`config.mk`:
```
export PLATFORM = asap7
export DESIGN_NAME = lcd_write_arbiter
export DESIGN_NICKNAME = d
export VERILOG_FILES = /design/src/rtl/lcd_write_arbiter.sv
export SDC_FILE = /design/constraint.sdc
export NUM_CORES = 1
export LEC_CHECK = 0
export ABC_CLOCK_PERIOD_IN_PS = 405
export BUFFER_PORTS_ARGS = -buffer_cell BUFx4_ASAP7_75t_R
export CAP_MARGIN = 20
export CORE_MARGIN = 1.2
export CORE_UTILIZATION = 35
export CORNER = TC
export DETAILED_ROUTE_END_ITERATION = 6
export PLACE_DENSITY = 0.63
export SYNTH_ARGS = -nofsm -noshare
export SYNTH_HDL_FRONTEND = slang
export SYNTH_SLANG_ARGS = --single-unit
```
`constraint.sdc`:
```
# times in ps, capacitances in fF
create_clock -name CLOCK_50 -period 405 [get_ports CLOCK_50]
set_clock_uncertainty 20 [all_clocks]
set_input_delay 60.75 -clock CLOCK_50 [delete_from_list [all_inputs] [get_ports CLOCK_50]]
set_output_delay 60.75 -clock CLOCK_50 [all_outputs]
set_load 1 [all_outputs]
```
`src/rtl/lcd_write_arbiter.sv`:
```
// lcd_write_arbiter
//   Arbitrates two requesters onto one HD44780-style character-LCD write port.
//   After reset it waits for the LCD power-up time and then sends the fixed
//   init sequence (0x38, 0x0C, 0x01, 0x06 as commands) by itself. Once that
//   is done it grants requesters round-robin. Every write goes through
//   SETUP (EN low), PULSE (EN high), HOLD (EN low) and an execution wait. The
//   execution wait is longer for the clear (0x01) and home (0x02) commands.
//
//   Build option: define LCD_ARB_FIXED_PRIO_EN to make requester 0 always win
//   when both requesters are valid. This build has no round-robin pointer.
//
// Ports:
//   CLOCK_50                 system clock (50 MHz)
//   reset                    synchronous, active-high reset
//   req0_valid/rs/data       requester 0 write request: RS (0 cmd, 1 data) + byte
//   req0_ready               requester 0 write accepted this cycle (combinational)
//   req1_*                   same as req0_*, for requester 1
//   LCD_RS/LCD_RW/LCD_EN     LCD control pins (LCD_RW is always 0 = write)
//   LCD_DATA                 LCD data bus
//   busy                     high whenever the sequencer is not idle
//   init_done                high once the init sequence has completed
//   grant_id                 requester of the most recently accepted write
module lcd_write_arbiter #(
  parameter int SETUP_CYC   = 2,
  parameter int EN_CYC      = 12,
  parameter int HOLD_CYC    = 2,
  parameter int EXEC_CYC    = 2000,
  parameter int CLEAR_CYC   = 82000,
  parameter int POWERUP_CYC = 750000
) (
  input  logic       CLOCK_50,
  input  logic       reset,
  input  logic       req0_valid,
  input  logic       req0_rs,
  input  logic [7:0] req0_data,
  output logic       req0_ready,
  input  logic       req1_valid,
  input  logic       req1_rs,
  input  logic [7:0] req1_data,
  output logic       req1_ready,
  output logic       LCD_RS,
  output logic       LCD_RW,
  output logic       LCD_EN,
  output logic [7:0] LCD_DATA,
  output logic       busy,
  output logic       init_done,
  output logic       grant_id
);

  localparam int MAX_CYC = (POWERUP_CYC > CLEAR_CYC) ? POWERUP_CYC : CLEAR_CYC;
  localparam int CNT_W   = $clog2(MAX_CYC + 1);

  // Counter reload values: a state of length N loads N-1 and leaves at zero.
  localparam logic [CNT_W-1:0] SETUP_LD = CNT_W'(SETUP_CYC - 1);
  localparam logic [CNT_W-1:0] EN_LD    = CNT_W'(EN_CYC - 1);
  localparam logic [CNT_W-1:0] HOLD_LD  = CNT_W'(HOLD_CYC - 1);
  localparam logic [CNT_W-1:0] EXEC_LD  = CNT_W'(EXEC_CYC - 1);
  localparam logic [CNT_W-1:0] CLEAR_LD = CNT_W'(CLEAR_CYC - 1);
  localparam logic [CNT_W-1:0] PWR_LD   = CNT_W'(POWERUP_CYC - 1);

  typedef enum logic [2:0] {
    PWR_WAIT,
    IDLE,
    SETUP,
    PULSE,
    HOLD,
    EXEC_WAIT
  } state_t;

  state_t           state, state_next;
  logic [CNT_W-1:0] cnt, cnt_next;
  logic [1:0]       init_idx, init_idx_next;
  logic             init_done_next;
  logic             rs_next;
  logic [7:0]       data_next;
  logic             grant_next;
  logic             winner;
  logic             can_accept;
  logic             accept;
  logic             cnt_zero;
  logic             is_clear;

  function automatic logic [7:0] init_byte(input logic [1:0] idx);
    case (idx)
      2'd0:    init_byte = 8'h38;  // 8-bit bus, 2 lines, 5x8 font
      2'd1:    init_byte = 8'h0C;  // display on, cursor off
      2'd2:    init_byte = 8'h01;  // clear display
      default: init_byte = 8'h06;  // entry mode: increment, no shift
    endcase
  endfunction

`ifdef LCD_ARB_FIXED_PRIO_EN
  // Requester 0 wins whenever it is valid.
  assign winner = ~req0_valid;
`else
  logic ptr, ptr_next;
  // ptr names the requester that wins a tie; it always points away from the
  // last grant, so a tie goes to the requester not granted last.
  assign winner = (req0_valid & req1_valid) ? ptr : req1_valid;
`endif

  assign can_accept = (state == IDLE) & init_done;
  assign req0_ready = can_accept & ~winner & req0_valid;
  assign req1_ready = can_accept &  winner & req1_valid;
  assign accept     = req0_ready | req1_ready;

  assign cnt_zero = (cnt == '0);
  assign is_clear = ~LCD_RS & ((LCD_DATA == 8'h01) | (LCD_DATA == 8'h02));

  assign LCD_RW = 1'b0;
  assign LCD_EN = (state == PULSE);
  assign busy   = (state != IDLE);

  always_comb begin
    state_next     = state;
    cnt_next       = cnt;
    init_idx_next  = init_idx;
    init_done_next = init_done;
    rs_next        = LCD_RS;
    data_next      = LCD_DATA;
    grant_next     = grant_id;
`ifndef LCD_ARB_FIXED_PRIO_EN
    ptr_next       = ptr;
`endif

    // Every state except IDLE is timed by the one shared down-counter.
    if (state != IDLE && !cnt_zero) begin
      cnt_next = cnt - 1'b1;
    end

    case (state)
      PWR_WAIT: begin
        if (cnt_zero) begin
          state_next    = SETUP;
          cnt_next      = SETUP_LD;
          init_idx_next = 2'd0;
          rs_next       = 1'b0;
          data_next     = init_byte(2'd0);
        end
      end
      IDLE: begin
        if (accept) begin
          state_next = SETUP;
          cnt_next   = SETUP_LD;
          rs_next    = winner ? req1_rs : req0_rs;
          data_next  = winner ? req1_data : req0_data;
          grant_next = winner;
`ifndef LCD_ARB_FIXED_PRIO_EN
          ptr_next   = ~winner;
`endif
        end
      end
      SETUP: begin
        if (cnt_zero) begin
          state_next = PULSE;
          cnt_next   = EN_LD;
        end
      end
      PULSE: begin
        if (cnt_zero) begin
          state_next = HOLD;
          cnt_next   = HOLD_LD;
        end
      end
      HOLD: begin
        if (cnt_zero) begin
          state_next = EXEC_WAIT;
          cnt_next   = is_clear ? CLEAR_LD : EXEC_LD;
        end
      end
      EXEC_WAIT: begin
        if (cnt_zero) begin
          if (init_done) begin
            state_next = IDLE;
          end else if (init_idx == 2'd3) begin
            state_next     = IDLE;
            init_done_next = 1'b1;
          end else begin
            state_next    = SETUP;
            cnt_next      = SETUP_LD;
            init_idx_next = init_idx + 2'd1;
            rs_next       = 1'b0;
            data_next     = init_byte(init_idx + 2'd1);
          end
        end
      end
      default: begin
        state_next = PWR_WAIT;
        cnt_next   = PWR_LD;
      end
    endcase
  end

  always_ff @(posedge CLOCK_50) begin
    if (reset) begin
      state     <= PWR_WAIT;
      cnt       <= PWR_LD;
      init_idx  <= 2'd0;
      init_done <= 1'b0;
      LCD_RS    <= 1'b0;
      LCD_DATA  <= 8'h00;
      grant_id  <= 1'b0;
`ifndef LCD_ARB_FIXED_PRIO_EN
      ptr       <= 1'b0;
`endif
    end else begin
      state     <= state_next;
      cnt       <= cnt_next;
      init_idx  <= init_idx_next;
      init_done <= init_done_next;
      LCD_RS    <= rs_next;
      LCD_DATA  <= data_next;
      grant_id  <= grant_next;
`ifndef LCD_ARB_FIXED_PRIO_EN
      ptr       <= ptr_next;
`endif
    end
  end

endmodule
```
==> flow_summary.yaml, run 1 <==
outcome:
  status: "finished, final reports clean"
power_and_ir_drop:
  ir_drop_mv: 1.58
  internal_power_mw: 0.143
  seqPwrFrac_pct: 57.5
  power_density_nw_per_um2: 4710
  p_sw_mw: 0.0463
  clock_power_share_pct: 33.8
  p_leak_nw: 40.9
  p_sw_share_pct: 24.5
  p_comb_share_pct: 8.7
logic_synthesis:
  synth.most_common_cell: "AO21x1"
  synth-main-ff-cell: "DFFHQNx1"
  ys_seq_area_share_pct: 31.3
  ys_top_cells_by_count: "AO21x1 (38), DFFHQNx1 (37), AND3x1 (26)"
  synthArstFlopShare_pct: 0
  synth_top_area_cell: "DFFHQNx1"
  synthCells: 285
  yosysUniqueCellTypes: 32
  synth_top_area_share_pct: 31.3
  synth_area_um2: 34.5
  synth.net_count: 307
  avgSynthCellArea_um2: 0.121
  synth.area.top_cells: "DFFHQNx1 (31%), AO21x1 (9.6%), AND3x1 (6.6%), NAND2x1 (5.8%), OA211x2 (4.7%)"
  ys_warn_count: 1
  ys_ff_latch: 37
routing:
  drtIter0Drc: 66
  num_vias: 2606
  routed_wl_um: 690
  drtPass1Iterations: 5
  ant_nets: 0
  drc: 0
  wl_per_cell_um: 1.77
  routed_via_density: 6.70
critical_path:
  worstSetupEndpointType: "output port"
  start_kind: "flip-flop"
  criticalPathCategory: "reg -> out"
  arrival_ps: 312
  crit_start: "state[1]"
  rrSetupSlack_ps: 38
  reg2reg_to: "cnt[19]"
  cp_max_fo: 10
  worstReg2RegStart: "cnt[0]"
  r2r_cells: 6
  required_ps: 324
timing:
  holdWs_ps: 18.7
  post-route-period-util_pct: 96.9
  finalMaxSlewViolations: 0
  finalCriticalPeriod_ps: 392
  fmax_mhz: 2550
  maxSlewHeadroom_pct: 66.9
  finalSetupViolCount: 0
  tns_ps: 0
  hold_violations: 0
  worstMarginPinSlew_ps: 106
  rsz0062_at_grt: "false"
cts:
  cts.clk_slew.worst_paths_ps: 40
  clk_latency_ps: 55
  clock_sinks: 37
  cts_tree: "built"
  ctsHtreeMaxLevel: 2
  cts_buffers: 5
  clock_path_buffers: 2
  postCtsHoldBufs: 0
  cts_resized: 0
  cts.root.buffer_cell: "BUFx2"
  post-cts-setup-buffer-count: 0
finish:
  layout.nets: 338
  areaGrowthSynthToFinish_pct: 16.2
  final_util_pct: 41.7
  diodes: 0
  nFillCells: 488
  register_area_um2: 10.8
  drive_gt1_share_pct: 38.2
  multiInputGateArea_um2: 21.2
global_routing:
  grt_overflow: 0
  grt_pass1_vias: 2424
  grt_use_m2_pct: 13.2
  grt_usage_pct: 5.67
  busiest_layer: "M2"
  grt_first_pass_wirelength_um: 1130
  use_m3_pct: 10.5
  use_m4_pct: 2.16
  grt_max_degree: 19
floorplan:
  rows: 36
  die_area_um2: 152
  die_y_um: 12.3
  initial_core_util_pct: 35.9
  die_w_um: 12.3
  ios: 38
  coreArea_um2: 96.1
placed_design:
  hpwlAfterDp_um: 532
  place_congestion: 0.564
  io_buffers: 36
worst_hold_path:
  min_path_type: "in -> reg"
  hp-start: "reset"
  hold_depth: 3
  min_to: "init_idx[0]"
job:
  cap_violations: 0
routing by layer:
layer	part of all wire, %	routed length [µm]	vias to the layer above
M5	3.9	27	0
M7	0	0	-
M3	46	317	112
M6	0	0	0
M1	-	-	1052
M4	8.0	55	26
M2	42	289	1416
cells by family after synthesis:
family / count (synthesis) / synth area share (%)
compound gates: 88 / 26.6
xor+xnor: 13 / 6.09
buf+inv: 42 / 7.06
flops: 37 / 31.3
other cells: 1 / 0.127
simple gates: 104 / 28.9
cell usage in the layout, fill, tap and decap left out, types with 4 or more instances in the layout:
cell,Yosys,final
AND3x1,26,26
OR2x2,7,7
OA211x2,14,14
AOI21x1,8,8
NAND2x1,23,23
AND4x1,6,6
AND2x2,18,18
INVx1,23,23
DFFHQNx1,37,37
AO21x1,38,38
OR3x1,7,7
BUFx2,12,6
NAND3x1,4,4
NOR2x1,5,5
OA21x2,15,15
OAI21x1,7,7
BUFx3,5,4
XNOR2x2,10,10
BUFx4,0,36
layout make-up:
type                            count  area share, %
Sequential cell                    37           26.9
Timing Repair Buffer               41           10.2
Tap cell                           72           5.24
Clock buffer                        6           1.42
Tie cell                            1          0.109
Multi-Input combinational cell    205           52.9
Inverter                           25           2.80
Clock inverter                      2          0.364
state kept, by name, indices dropped and copies added (netlist names):
signal and count:
LCD_DATA 8, LCD_RS 1, cnt 20, grant_id 1, init_done 1, init_idx 2
ptr 1, state 3
worst max path at each step:
stage | depth (start not counted) | end | slack (ps)
detailed placement | 6 | cnt[19] | 42
CTS | 4 | req1_ready | 13
global placement | 6 | cnt[19] | 47
finish | 4 | req1_ready | 13
global route | 4 | req1_ready | 0.9
floorplan | 6 | cnt[10] | 65
stage by stage:
stage	setup WS, ps	power [mW]	instances	cell area (µm²)
4_1_cts	13.2	0.190	388	40.0
3_3_place_gp	47.4	0.130	380	39.3
6_report	12.7	0.189	389	40.1
5_1_grt	0.901	0.194	389	40.1
3_5_place_dp	42.3	0.130	380	39.3
2_1_floorplan	64.6	0.124	285	34.5
power by group through the flow:
stage               clock [mW]  sequential, mW  combinational (mW)
floorplan                    0           0.113              0.0105
global placement             0           0.113              0.0163
detailed placement           0           0.113              0.0163
CTS                     0.0651           0.109              0.0164
global route            0.0686           0.109              0.0173
finish                  0.0639           0.109              0.0164
critical path, cell delays in order, from the launching register on:
cell and delay (ps):
DFFHQNx1 89, AND3x1 70, BUFx3 41, AND3x1 30, BUFx4 26
Power figures use the tool's default switching activity.
==> run 2, diff against run 1 <==
--- a/config.mk
+++ b/config.mk
@@ -9,10 +9,10 @@
 export BUFFER_PORTS_ARGS = -buffer_cell BUFx4_ASAP7_75t_R
 export CAP_MARGIN = 20
 export CORE_MARGIN = 1.2
-export CORE_UTILIZATION = 35
+export CORE_UTILIZATION = 55
 export CORNER = TC
 export DETAILED_ROUTE_END_ITERATION = 6
-export PLACE_DENSITY = 0.63
+export PLACE_DENSITY = 0.86
 export SYNTH_ARGS = -nofsm -noshare
 export SYNTH_HDL_FRONTEND = slang
 export SYNTH_SLANG_ARGS = --single-unit
==> flow_summary.yaml, run 2 (synthesis results as in run 1) <==
outcome:
  status: "finished, final reports clean"
critical_path:
  worstPathBufferInverterCount: 1
  path_cells: "AND3x1, AND2x2, AND3x1, BUFx4"
  cp_top_family: "simple AND/OR/NAND/NOR gates"
  crit_slowest_cell: "DFFHQNx1"
  required_ps: 324
  criticalPathCategory: "reg -> out"
  start_kind: "flip-flop"
  crit_top_cell: "AND3x1"
  arrival_ps: 304
  cp_max_fo: 10
  worstSetupEndpointType: "output port"
  cp_slowest_stage_delay_ps: 90
power_and_ir_drop:
  p_total_mw: 0.178
  p_leak_nw: 40.6
  ir_drop_mv: 1.48
  seqPwrFrac_pct: 61.0
  power_density_nw_per_um2: 4530
  p_sw_mw: 0.0412
  p_sw_share_pct: 23.1
  internal_power_mw: 0.137
  p_comb_share_pct: 9.1
  clock_power_share_pct: 29.9
finish:
  areaGrowthSynthToFinish_pct: 14.2
  largest_register_ffs: 20
  mostFrequentLayoutCells: "AO21x1 (38), DFFHQNx1 (37), BUFx4 (36)"
  top_regs: "cnt: 20 flops, LCD_DATA: 8 flops, state: 3 flops"
  final_common_cell: "AO21x1"
  largest_register: "cnt"
  layout.nets: 337
  drive_gt1_share_pct: 37.8
  diodes: 0
cts:
  cts.clk_slew.worst_paths_ps: 33
  cts_tree: "built"
  cts_resized: 0
  ctsHtreeMaxLevel: 2
  post-cts-setup-buffer-count: 0
  clock_sinks: 37
  cts.root.buffer_cell: "BUFx2"
  cts_buffers: 5
  clk_latency_ps: 53
  postCtsHoldBufs: 0
  clock_path_buffers: 2
global_routing:
  grt_overflow: 0
  grt_first_pass_wirelength_um: 1110
  grt_pass1_vias: 2410
  grt_max_degree: 19
  grt_usage_pct: 7.73
floorplan:
  die_w_um: 10.3
  rows: 28
  initial_core_util_pct: 58.3
  coreArea_um2: 59.2
  die_area_um2: 106
  die_y_um: 10.3
  ios: 38
routing:
  dr_wl_m3_um: 310
  wl_m2_um: 270
  drtIter0Drc: 95
  routed_via_density: 7.13
  routed_wl_um: 656
  num_vias: 2647
  wl_per_cell_um: 1.77
  routed-wl-m4_um: 50
  drc: 0
  ant_nets: 0
  drtPass1Iterations: 2
timing:
  post-route-period-util_pct: 94.9
  finalMaxSlewViolations: 0
  finalCriticalPeriod_ps: 384
  fmax_mhz: 2600
  finalSetupViolCount: 0
  maxSlewHeadroom_pct: 67.3
  tns_ps: 0
  rsz0062_at_grt: "false"
  worstMarginPinSlew_ps: 105
  hold_violations: 0
worst_hold_path:
  min_path_type: "in -> reg"
placed_design:
  place_congestion: 0.516
  io_buffers: 36
  hpwlAfterDp_um: 525
job:
  cap_violations: 0
-- run 2: changes by cell type in the layout (fill, tap and decap cells not counted), sizes merged --
cell,change
INV,-2
-- run 2: power groups by stage --
stage                     logic, mW  registers (mW)  clock network [mW]
after floorplan              0.0105           0.113                   0
after global placement       0.0162           0.113                   0
after detailed placement     0.0162           0.113                   0
after CTS                    0.0162           0.109              0.0535
after global routing         0.0170           0.109              0.0567
final                        0.0163           0.109              0.0533
-- run 2: layer usage --
metal | up-vias | GRT usage, % | share of wire (%)
M6 | 0 | 0 | 0
M2 | 1424 | 18.1 | 41
M7 | - | 0 | 0
M1 | 1048 | - | -
M5 | 0 | 2.54 | 3.7
M3 | 147 | 14.9 | 47
M4 | 28 | 1.90 | 7.6
-- run 2: per-stage QoR --
step / util [%] / instances / cell area (µm²) / hold WS [ps] / setup WS [ps]
after floorplan: - / 285 / 34.5 / 46.0 / 64.6
after global placement: 65.6 / 364 / 38.8 / 48.6 / 52.5
after detailed placement: 65.6 / 364 / 38.8 / 48.9 / 46.9
after CTS: 66.5 / 371 / 39.4 / 4.35 / 22.1
after global routing: 66.5 / 371 / 39.4 / 2.46 / 11.5
final: 66.5 / 371 / 39.4 / 5.80 / 20.7
-- run 2: path summary, 6_finish.rpt --
check             startpoint         end  slack, ps  cells after the start
hold / removal         reset    state[2]          6                      2
hold reg to reg       LCD_RS      LCD_RS         48                      2
setup / recovery    state[1]  req0_ready         21                      4
setup reg to reg      cnt[0]     cnt[19]         42                      6
-- run 2: layout make-up --
cell class	instances	area, µm²
Clock buffer	7	0.554
Fill cell	308	19.8
Inverter	25	1.12
Multi-Input combinational cell	205	21.2
Sequential cell	37	10.8
Tap cell	56	1.63
Tie cell	1	0.0437
Timing Repair Buffer	40	4.02
==> run 3, diff against run 2 <==
==> constraint.sdc (replaced) <==
# times in ps, capacitances in fF
create_clock -name CLOCK_50 -period 405 [get_ports CLOCK_50]
set_clock_uncertainty 20 [all_clocks]
set_input_delay 20.25 -clock CLOCK_50 [delete_from_list [all_inputs] [get_ports CLOCK_50]]
set_output_delay 20.25 -clock CLOCK_50 [all_outputs]
set_load 1 [all_outputs]
==> flow_summary.yaml, run 3 (synthesis results as in run 1) <==
critical_path:
  cp_max_fo: 13
  r2r_cells: 6
  arrival_ps: 397
  path_cells: "AND4x1, AND3x1, OA211x2, OAI21x1, OA211x2, OR2x2"
  worstSetupEndpointType: "flip-flop"
  cp_slowest_stage_delay_ps: 78
  required_ps: 437
  criticalPathCategory: "reg -> reg"
  reg2reg_to: "cnt[19]"
  crit_top_cell: "OA211x2"
  crit_slowest_cell: "DFFHQNx1"
  worstReg2RegStart: "cnt[0]"
  start_kind: "flip-flop"
  rrSetupSlack_ps: 40
cts:
  cts.root.buffer_cell: "BUFx2"
  clock_sinks: 37
  clk_latency_ps: 53
  cts.clk_slew.worst_paths_ps: 35
  clock_path_buffers: 2
  ctsHtreeMaxLevel: 2
  cts_tree: "built"
  cts_buffers: 5
  cts_resized: 0
global_routing:
  busiest_layer: "M2"
  use_m3_pct: 15.0
  grt_usage_pct: 7.77
  grt_pass1_vias: 2392
  grt_first_pass_wirelength_um: 1100
  grt_max_degree: 16
  grt_overflow: 0
  use_m4_pct: 2.12
  grt_use_m2_pct: 18.1
timing:
  finalCriticalPeriod_ps: 365
  hold_violations: 0
  finalSetupViolCount: 0
  finalMaxSlewViolations: 0
  finalWorstSetupSlack_ps: 40.2
  fmax_mhz: 2740
  post-route-period-util_pct: 90.1
  holdWs_ps: 2.79
  maxSlewHeadroom_pct: 68.8
  worstMarginPinSlew_ps: 99.9
  tns_ps: 0
  rsz0062_at_grt: "false"
routing:
  wl_per_cell_um: 1.79
  routed_via_density: 7.11
  routed_wl_um: 676
  num_vias: 2688
  ant_nets: 0
  drtIter0Drc: 87
  drtPass1Iterations: 4
  drc: 0
finish:
  final_util_pct: 67.8
  nFillCells: 317
  mostFrequentLayoutCells: "AO21x1 (38), DFFHQNx1 (37), BUFx4 (36)"
  finish.cell_count_without_fillers: 378
  layout.nets: 343
  drive_gt1_share_pct: 39.1
  diodes: 0
  largest_register: "cnt"
  areaGrowthSynthToFinish_pct: 16.3
  top_regs: "cnt: 20 flops, LCD_DATA: 8 flops, state: 3 flops"
  largest_register_ffs: 20
  final_common_cell: "AO21x1"
power_and_ir_drop:
  power_density_nw_per_um2: 4910
  ir_drop_mv: 1.77
  p_leak_nw: 41.6
worst_hold_path:
  min_path_type: "in -> reg"
  hp-start: "req0_rs"
  min_to: "LCD_RS"
  hold_depth: 4
job:
  cap_violations: 0
placed_design:
  place_congestion: 0.536
  place_inst: 364
  io_buffers: 36
  place_ws_ps: 44.5
  hpwlAfterDp_um: 528
floorplan:
  die_y_um: 10.3
  die_area_um2: 106
  ios: 38
  initial_core_util_pct: 58.3
  rows: 28
  coreArea_um2: 59.2
  die_w_um: 10.3
outcome:
  status: "finished, final reports clean"
[run 3: changes by cell type in the layout (fill, tap and decap cells not counted), sizes merged]
cell and change:
BUF +7
[run 3: layer usage]
| metal | routed length, µm | vias to the layer above |
|---|---|---|
| M2 | 267 | 1407 |
| M7 | 0 | - |
| M3 | 321 | 189 |
| M4 | 64 | 30 |
| M1 | - | 1062 |
| M6 | 0 | 0 |
| M5 | 22 | 0 |
[run 3: timing repair]
action,CTS,global route
setup buffers,0,0
hold buffers,5,1
endpoints found under the hold margin,8,1
[run 3: power breakdown]
part,switching [mW],internal (mW)
clock,0.0353,0.0356
combinational,0.00677,0.0104
sequential,0.000916,0.108
[run 3: worst max path at each step]
stage / startpoint / to / slack [ps] / cells after the start
final: cnt[0] / cnt[19] / 40 / 6
after global routing: cnt[0] / cnt[19] / 29 / 6
after CTS: state[1] / req0_ready / 43 / 5
after detailed placement: cnt[0] / LCD_DATA[7] / 45 / 7
after global placement: cnt[8] / cnt[10] / 51 / 6
after floorplan: cnt[8] / cnt[10] / 65 / 6
[run 3: final cells by class]
type	instances	area, µm²	area share (%)
clock buffer	8	0.846	2.11
inverter	25	1.12	2.80
multi-input combinational	205	21.2	52.9
sequential	37	10.8	26.9
tap	56	1.63	4.07
tie	1	0.0437	0.109
timing repair buffer	46	4.46	11.1
[run 3: critical path: cells and delay by family, from the launching register on]
kind,cells,cell delay (ps)
compound gates,3,130
flops,1,78
simple gates,3,133
[run 3: stage by stage]
| step | area, µm² | total power, mW |
|---|---|---|
| floorplan | 34.5 | 0.124 |
| global placement | 38.8 | 0.130 |
| detailed placement | 38.8 | 0.130 |
| CTS | 40.0 | 0.197 |
| global route | 40.1 | 0.201 |
| finish | 40.1 | 0.197 |
